### src/rtl/mem_access_unit_if.sv
// Data-memory bus between the M-stage load/store unit and the data memory.
// The unit drives a request and holds it until gnt; load data comes back later with rvalid.
interface mem_access_unit_if;
    logic        dmem_req;
    logic        dmem_we;
    logic [31:0] dmem_addr;
    logic [3:0]  dmem_be;
    logic [31:0] dmem_wdata;
    logic        dmem_gnt;
    logic        dmem_rvalid;
    logic [31:0] dmem_rdata;

    modport master (
        output dmem_req, dmem_we, dmem_addr, dmem_be, dmem_wdata,
        input  dmem_gnt, dmem_rvalid, dmem_rdata
    );

    modport slave (
        input  dmem_req, dmem_we, dmem_addr, dmem_be, dmem_wdata,
        output dmem_gnt, dmem_rvalid, dmem_rdata
    );
endinterface

### src/rtl/mem_access_unit.sv
// M-stage load/store unit: checks the access, runs one req/gnt/rvalid bus transaction,
// aligns/extends load data and stalls the pipeline until the access retires in DONE.
module mem_access_unit #(
    parameter int unsigned TIMEOUT_CYCLES = 255
) (
    input  logic                     clk,
    input  logic                     rst,
    input  logic                     MemReadM,
    input  logic                     MemWriteM,
    input  logic [31:0]              ALUResultM,
    input  logic [31:0]              WriteDataM,
    input  logic [2:0]               funct3M,
    mem_access_unit_if.master        dmem,
    output logic [31:0]              ReadDataM,
    output logic                     StallM,
    output logic                     FaultM,
    output logic [1:0]               FaultCauseM
);

    // Counter only has to reach TIMEOUT_CYCLES-1, which always fits in clog2(TIMEOUT_CYCLES) bits.
    localparam int CW = (TIMEOUT_CYCLES > 1) ? $clog2(TIMEOUT_CYCLES) : 1;
    localparam logic [CW-1:0] LAST = CW'(TIMEOUT_CYCLES - 1);

    typedef enum logic [1:0] {IDLE, REQ, RESP, DONE} state_t;

    state_t        state, nxt;
    logic          memOp, illegal, misal, toHit;
    logic [1:0]    off;
    logic [3:0]    beN;
    logic [31:0]   wdN;
    logic [CW-1:0] cnt;

    logic          weQ, faultQ;
    logic [31:0]   addrQ, wdQ;
    logic [3:0]    beQ;
    logic [1:0]    offQ, causeQ;
    logic [2:0]    f3Q;
    logic [31:0]   shifted, loadVal;

    assign memOp = MemReadM | MemWriteM;
    assign off   = ALUResultM[1:0];
    assign toHit = (TIMEOUT_CYCLES != 0) && (cnt == LAST);

    always_comb begin
        illegal = 1'b0;
        if (MemReadM && MemWriteM)
            illegal = 1'b1;
        else if (MemReadM)
            illegal = !(funct3M inside {3'b000, 3'b001, 3'b010, 3'b100, 3'b101});
        else if (MemWriteM)
            illegal = !(funct3M inside {3'b000, 3'b001, 3'b010});
    end

    assign misal = ((funct3M[1:0] == 2'b01) && off[0]) ||
                   ((funct3M[1:0] == 2'b10) && (off != 2'b00));

    always_comb begin
        beN = 4'b1111;
        wdN = WriteDataM;
        case (funct3M[1:0])
            2'b00: begin
                beN = 4'b0001 << off;
                wdN = {4{WriteDataM[7:0]}};
            end
            2'b01: begin
                beN = 4'b0011 << off;
                wdN = {2{WriteDataM[15:0]}};
            end
            default: ;
        endcase
    end

    assign shifted = dmem.dmem_rdata >> {offQ, 3'b000};

    always_comb begin
        loadVal = shifted;
        case (f3Q)
            3'b000:  loadVal = {{24{shifted[7]}}, shifted[7:0]};
            3'b001:  loadVal = {{16{shifted[15]}}, shifted[15:0]};
            3'b100:  loadVal = {24'b0, shifted[7:0]};
            3'b101:  loadVal = {16'b0, shifted[15:0]};
            default: ;
        endcase
    end

    always_ff @(posedge clk or posedge rst) begin
        if (rst) state <= IDLE;
        else     state <= nxt;
    end

    // gnt/rvalid win over the timeout when they arrive on the last allowed cycle.
    always_comb begin
        nxt = state;
        case (state)
            IDLE: if (memOp) nxt = (illegal || misal) ? DONE : REQ;
            REQ: begin
                if (dmem.dmem_gnt) nxt = weQ ? DONE : RESP;
                else if (toHit)    nxt = DONE;
            end
            RESP: if (dmem.dmem_rvalid || toHit) nxt = DONE;
            DONE: nxt = IDLE;
            default: nxt = IDLE;
        endcase
    end

    always_ff @(posedge clk or posedge rst) begin
        if (rst) begin
            cnt       <= '0;
            weQ       <= 1'b0;
            addrQ     <= '0;
            wdQ       <= '0;
            beQ       <= '0;
            offQ      <= '0;
            f3Q       <= '0;
            faultQ    <= 1'b0;
            causeQ    <= '0;
            ReadDataM <= '0;
        end else begin
            case (state)
                IDLE: begin
                    cnt <= '0;
                    if (memOp) begin
                        if (illegal || misal) begin
                            faultQ    <= 1'b1;
                            causeQ    <= illegal ? 2'b10 : 2'b01;
                            ReadDataM <= '0;
                        end else begin
                            faultQ <= 1'b0;
                            addrQ  <= {ALUResultM[31:2], 2'b00};
                            weQ    <= MemWriteM;
                            beQ    <= beN;
                            wdQ    <= wdN;
                            offQ   <= off;
                            f3Q    <= funct3M;
                        end
                    end
                end
                REQ, RESP: begin
                    cnt <= cnt + 1'b1;
                    if (state == RESP && dmem.dmem_rvalid) begin
                        ReadDataM <= loadVal;
                    end else if (toHit && !(state == REQ && dmem.dmem_gnt)) begin
                        faultQ    <= 1'b1;
                        causeQ    <= 2'b11;
                        ReadDataM <= '0;
                    end
                end
                default: ;
            endcase
        end
    end

    // Request is decoded from the async-reset state so it drops the moment rst rises.
    assign dmem.dmem_req   = (state == REQ);
    assign dmem.dmem_we    = weQ;
    assign dmem.dmem_addr  = addrQ;
    assign dmem.dmem_be    = beQ;
    assign dmem.dmem_wdata = wdQ;

    assign StallM      = !rst && memOp && (state != DONE);
    assign FaultM      = (state == DONE) && faultQ;
    assign FaultCauseM = FaultM ? causeQ : 2'b00;

endmodule

### src/flat_wrapper.sv
// flat-port wrapper written by rule: the top's interface ports become plain ports
module mem_access_unit_flat 
#(
    parameter int unsigned TIMEOUT_CYCLES = 255
)
  (clk, rst, MemReadM, MemWriteM, ALUResultM, WriteDataM, funct3M, ReadDataM, StallM, FaultM, FaultCauseM, dmem_dmem_req, dmem_dmem_we, dmem_dmem_addr, dmem_dmem_be, dmem_dmem_wdata, dmem_dmem_gnt, dmem_dmem_rvalid, dmem_dmem_rdata);
  mem_access_unit_if dmem_i ();
  input  logic clk;
  input  logic rst;
  input  logic MemReadM;
  input  logic MemWriteM;
  input  logic [31:0] ALUResultM;
  input  logic [31:0] WriteDataM;
  input  logic [2:0] funct3M;
  output logic [31:0] ReadDataM;
  output logic StallM;
  output logic FaultM;
  output logic [1:0] FaultCauseM;
  output wire logic [$bits(dmem_i.dmem_req)-1:0] dmem_dmem_req;
  output wire logic [$bits(dmem_i.dmem_we)-1:0] dmem_dmem_we;
  output wire logic [$bits(dmem_i.dmem_addr)-1:0] dmem_dmem_addr;
  output wire logic [$bits(dmem_i.dmem_be)-1:0] dmem_dmem_be;
  output wire logic [$bits(dmem_i.dmem_wdata)-1:0] dmem_dmem_wdata;
  input wire logic [$bits(dmem_i.dmem_gnt)-1:0] dmem_dmem_gnt;
  input wire logic [$bits(dmem_i.dmem_rvalid)-1:0] dmem_dmem_rvalid;
  input wire logic [$bits(dmem_i.dmem_rdata)-1:0] dmem_dmem_rdata;
  assign dmem_dmem_req = dmem_i.dmem_req;
  assign dmem_dmem_we = dmem_i.dmem_we;
  assign dmem_dmem_addr = dmem_i.dmem_addr;
  assign dmem_dmem_be = dmem_i.dmem_be;
  assign dmem_dmem_wdata = dmem_i.dmem_wdata;
  assign dmem_i.dmem_gnt = dmem_dmem_gnt;
  assign dmem_i.dmem_rvalid = dmem_dmem_rvalid;
  assign dmem_i.dmem_rdata = dmem_dmem_rdata;
  mem_access_unit #(.TIMEOUT_CYCLES(TIMEOUT_CYCLES)) u_core (.clk(clk), .rst(rst), .MemReadM(MemReadM), .MemWriteM(MemWriteM), .ALUResultM(ALUResultM), .WriteDataM(WriteDataM), .funct3M(funct3M), .dmem(dmem_i), .ReadDataM(ReadDataM), .StallM(StallM), .FaultM(FaultM), .FaultCauseM(FaultCauseM));
endmodule
### config.mk
export PLATFORM = asap7
export DESIGN_NAME = mem_access_unit_flat
export DESIGN_NICKNAME = d
export VERILOG_FILES = /design/src/rtl/mem_access_unit_if.sv /design/src/rtl/mem_access_unit.sv /design/src/flat_wrapper.sv
export SDC_FILE = /design/constraint.sdc
export NUM_CORES = 1
export LEC_CHECK = 0
export BUFFER_PORTS_ARGS = -buffer_cell BUFx2_ASAP7_75t_R
export CORE_ASPECT_RATIO = 0.75
export CORE_MARGIN = 1.5
export CORE_UTILIZATION = 40
export CORNER = TC
export CTS_BUF_LIST = BUFx4_ASAP7_75t_R BUFx8_ASAP7_75t_R
export DETAILED_ROUTE_END_ITERATION = 6
export GPL_TIMING_DRIVEN = 0
export PLACE_DENSITY = 0.74
export SETUP_SLACK_MARGIN = 2.0
export SLEW_MARGIN = 20
export SYNTH_ARGS = -nofsm -noshare
export SYNTH_HDL_FRONTEND = slang
export SYNTH_SLANG_ARGS = --single-unit
### constraint.sdc
# times in ps, capacitances in fF
create_clock -name clk -period 868 [get_ports clk]
set_input_delay 173.6 -clock clk [delete_from_list [all_inputs] [get_ports clk]]
set_output_delay 173.6 -clock clk [all_outputs]
set_load 2 [all_outputs]
==> flow_summary_export.csv <==
group,metric,value,unit
cts,cts_root_buf,"BUFx4",
synth,synth_top_area_share,0.4495,
setup_path,end_kind,"output port",
cts,clk_pin_slew,15,ps
timing,final.setup.tns,0,ps
synth,yosysUniqueCellTypes,34,
run_status,run_status,"finished, final reports clean",
synth,synthArstFlopShare,1.000,
finish,n_fill_cell,1370,
cts,cts_tree,"done",
timing,setup_viol,0,
setup_path,r2r-end,"u_core.ReadDataM[31]$_DFFE_PP0P_",
placed_design,gp_congestion,0.5736,
route,wl_per_cell,2.223,um
timing,layout_setup_ws,413.1,ps
cts,cts_resized,0,
timing,fmax,2199,MHz
synth,ys_warn_count,1,
die,dieArea,350.9,um^2
route,drc,0,
finish,area_delta_synth_final,28.96,%
min_path,hold_path_class,"reg2reg",
synth,yosysSeqAreaShare,0.4495,
placed_design,post-place-ws,413.6,ps
setup_path,cp_max_fo,4,
cts,clock_path_buffers,2,
synth,synthTopCellsByArea,"DFFASRHQNx1 (45%), OA21x2 (8.6%), AO21x1 (5.9%), INVx1 (5.6%), AND2x2 (5.0%)",
synth,synth_commonest_cells,"INVx1 (127), DFFASRHQNx1 (117), OA21x2 (83)",
cts,holdBufCountCts,0,
setup_path,crit_type,"in2out",
route,dr.pass1.iters,3,
synth,yosysMostFrequentCell,"INVx1",
die,dieHeight,16.60,um
setup_path,reg2regPathDepth,6,
grt,grt_pass1_vias,7346,
power,ir_drop,2.020,mV
finish,num-nets-final,1183,
power,p_per_area,7681,mW/mm^2
power,power,0.9775,mW
route,final_antenna_net_count,0,
synth,ys_ff_latch,117,
finish,diodes,0,
power,leakagePower,96.06,nW
cts,clkLatencyLatePin,77,ps
timing,tightest_slew,80.71,ps
cts,h-tree-depth,4,
finish,multi_input_area,43.99,um^2
timing,period_share,0.5240,
setup_path,worstReg2RegStart,"u_core.offQ[0]$_DFFE_PP0P_",
grt,track_usage,0.09003,
grt,grt_max_degree,48,
timing,fin_skew,4.456,ps
placed_design,dp_hpwl,2084,um
die,start_util,0.4123,
timing,finalHoldViolCount,0,
die,core_area,239.3,um^2
cts,clock_sinks,117,
timing,slew_headroom,0.7478,
synth,synth_area,98.68,um^2
route,drtIter0Drc,153,
finish,fin_cells,1189,
setup_path,r2r_slack,533,ps
finish,regArea,44.35,um^2
cts,cts-buffers-inserted,17,
die,ios,211,
route,via_per_inst,6.717,
min_path,hp-start,"u_core.faultQ$_DFFE_PP0P_",
synth,syn_avg_cell_area,0.1344,um^2
placed_design,placed_cells,1157,
synth,syn_inst,734,
grt,grt_first_pass_wirelength,4040,um
synth,yosysTopAreaCell,"DFFASRHQNx1",
setup_path,start_kind,"input pin",
finish,drive_gt1_frac,0.4739,
route,totalWireLength,2643,um
flow_run,maxCapViolCount,0,
cts,postCtsSetupBuffers,0,
timing,rsz0062_at_grt,"false",
timing,drv_slew,0,
die,rows,49,
placed_design,portBuffers,206,
timing,min_period,454.9,ps
setup_path,crit_arrival,281,ps
synth,synthFlopType,"DFFASRHQNx1",
setup_path,crit_required,694,ps
min_path,hold_end,"u_core.faultQ$_DFFE_PP0P_",
min_path,min_delay_path_depth,1,
route,vias,7987,
finish,final_util,0.5317,
die,die_w,21.14,um
grt,overflow,0,
==> registers in the layout, indices dropped and copies added (netlist names) <==
name	cells
u_core.causeQ	2
u_core.f3Q	3
u_core.offQ	2
u_core.ReadDataM	32
u_core.dmem.dmem_be	4
u_core.dmem.dmem_wdata	32
u_core.state	2
u_core.dmem.dmem_we	1
u_core.dmem.dmem_addr	30
u_core.cnt	8
u_core.faultQ	1
==> cells by family after synthesis <==
logic type,share of synthesized area
AND/OR/NAND/NOR,0.1825
other,0.0008865
flip-flops,0.4495
buffers and inverters,0.1039
AO/OA/AOI/OAI,0.2552
XOR/XNOR,0.008126
==> how the worst max path moves through the flow <==
stage	slack (ps)	end	from
2_1_floorplan	381	u_core.ReadDataM[0]$_DFFE_PP0P_	rst
3_3_place_gp	265	u_core.ReadDataM[13]$_DFFE_PP0P_	rst
3_5_place_dp	414	StallM	MemReadM
4_1_cts	413	StallM	MemReadM
5_1_grt	410	StallM	MemReadM
6_report	413	StallM	MemReadM
==> metrics by stage <==
step           instance area, um^2  hold slack [ps]
2_1_floorplan                103.8            54.75
3_3_place_gp                 121.7            56.47
3_5_place_dp                 122.6            56.69
4_1_cts                      127.3            56.29
5_1_grt                      127.3            57.40
6_report                     127.3            56.13
==> worst max-delay path, cell delays in order <==
cell and delay [ps]:
BUFx2 22, NOR2x1 22, OR3x1 33, INVx1 9, BUFx2 20
==> where the power goes <==
part,switching (mW),internal (mW)
combinational,0.267,0.256
sequential,0.0412,0.260
clock,0.0735,0.0795
==> metal layers <==
metal / global-route usage / routed length [um] / share of wire
M7: 0 / 0 / 0
M5: 0.03203 / 143 / 0.054
M6: 0 / 0 / 0
M3: 0.1552 / 1112 / 0.42
M4: 0.03489 / 326 / 0.12
M2: 0.2227 / 1058 / 0.40
==> cell type report <==
cell class	count	share of cell area
Buffer	48	0.03598
Clock buffer	19	0.02555
Clock inverter	13	0.01111
Inverter	129	0.04491
Multi-Input combinational cell	438	0.3457
Sequential cell	117	0.3485
Tap cell	98	0.02246
Tie cell	119	0.04090
Timing Repair Buffer	208	0.1249
==> cell usage in the layout (no fill, tap or decap), types with 3 or more instances in the layout <==
cell,instances
OA211x2,29
OR4x1,4
BUFx12f,3
OR2x2,49
OAI21x1,5
OR3x1,24
AND3x1,9
INVx4,4
NOR2x1,10
INVx6,3
AND4x1,3
INVx1,126
BUFx6f,5
DFFASRHQNx1,117
OA21x2,83
INVx2,3
AO21x1,66
BUFx8,18
AND2x2,56
TIEHIx1,117
INVx3,3
AOI21x1,12
OAI22x1,32
BUFx2,236
XOR2x2,3
NAND2x1,41
BUFx3,10
No activity file was read; power rests on OpenSTA's default activity.
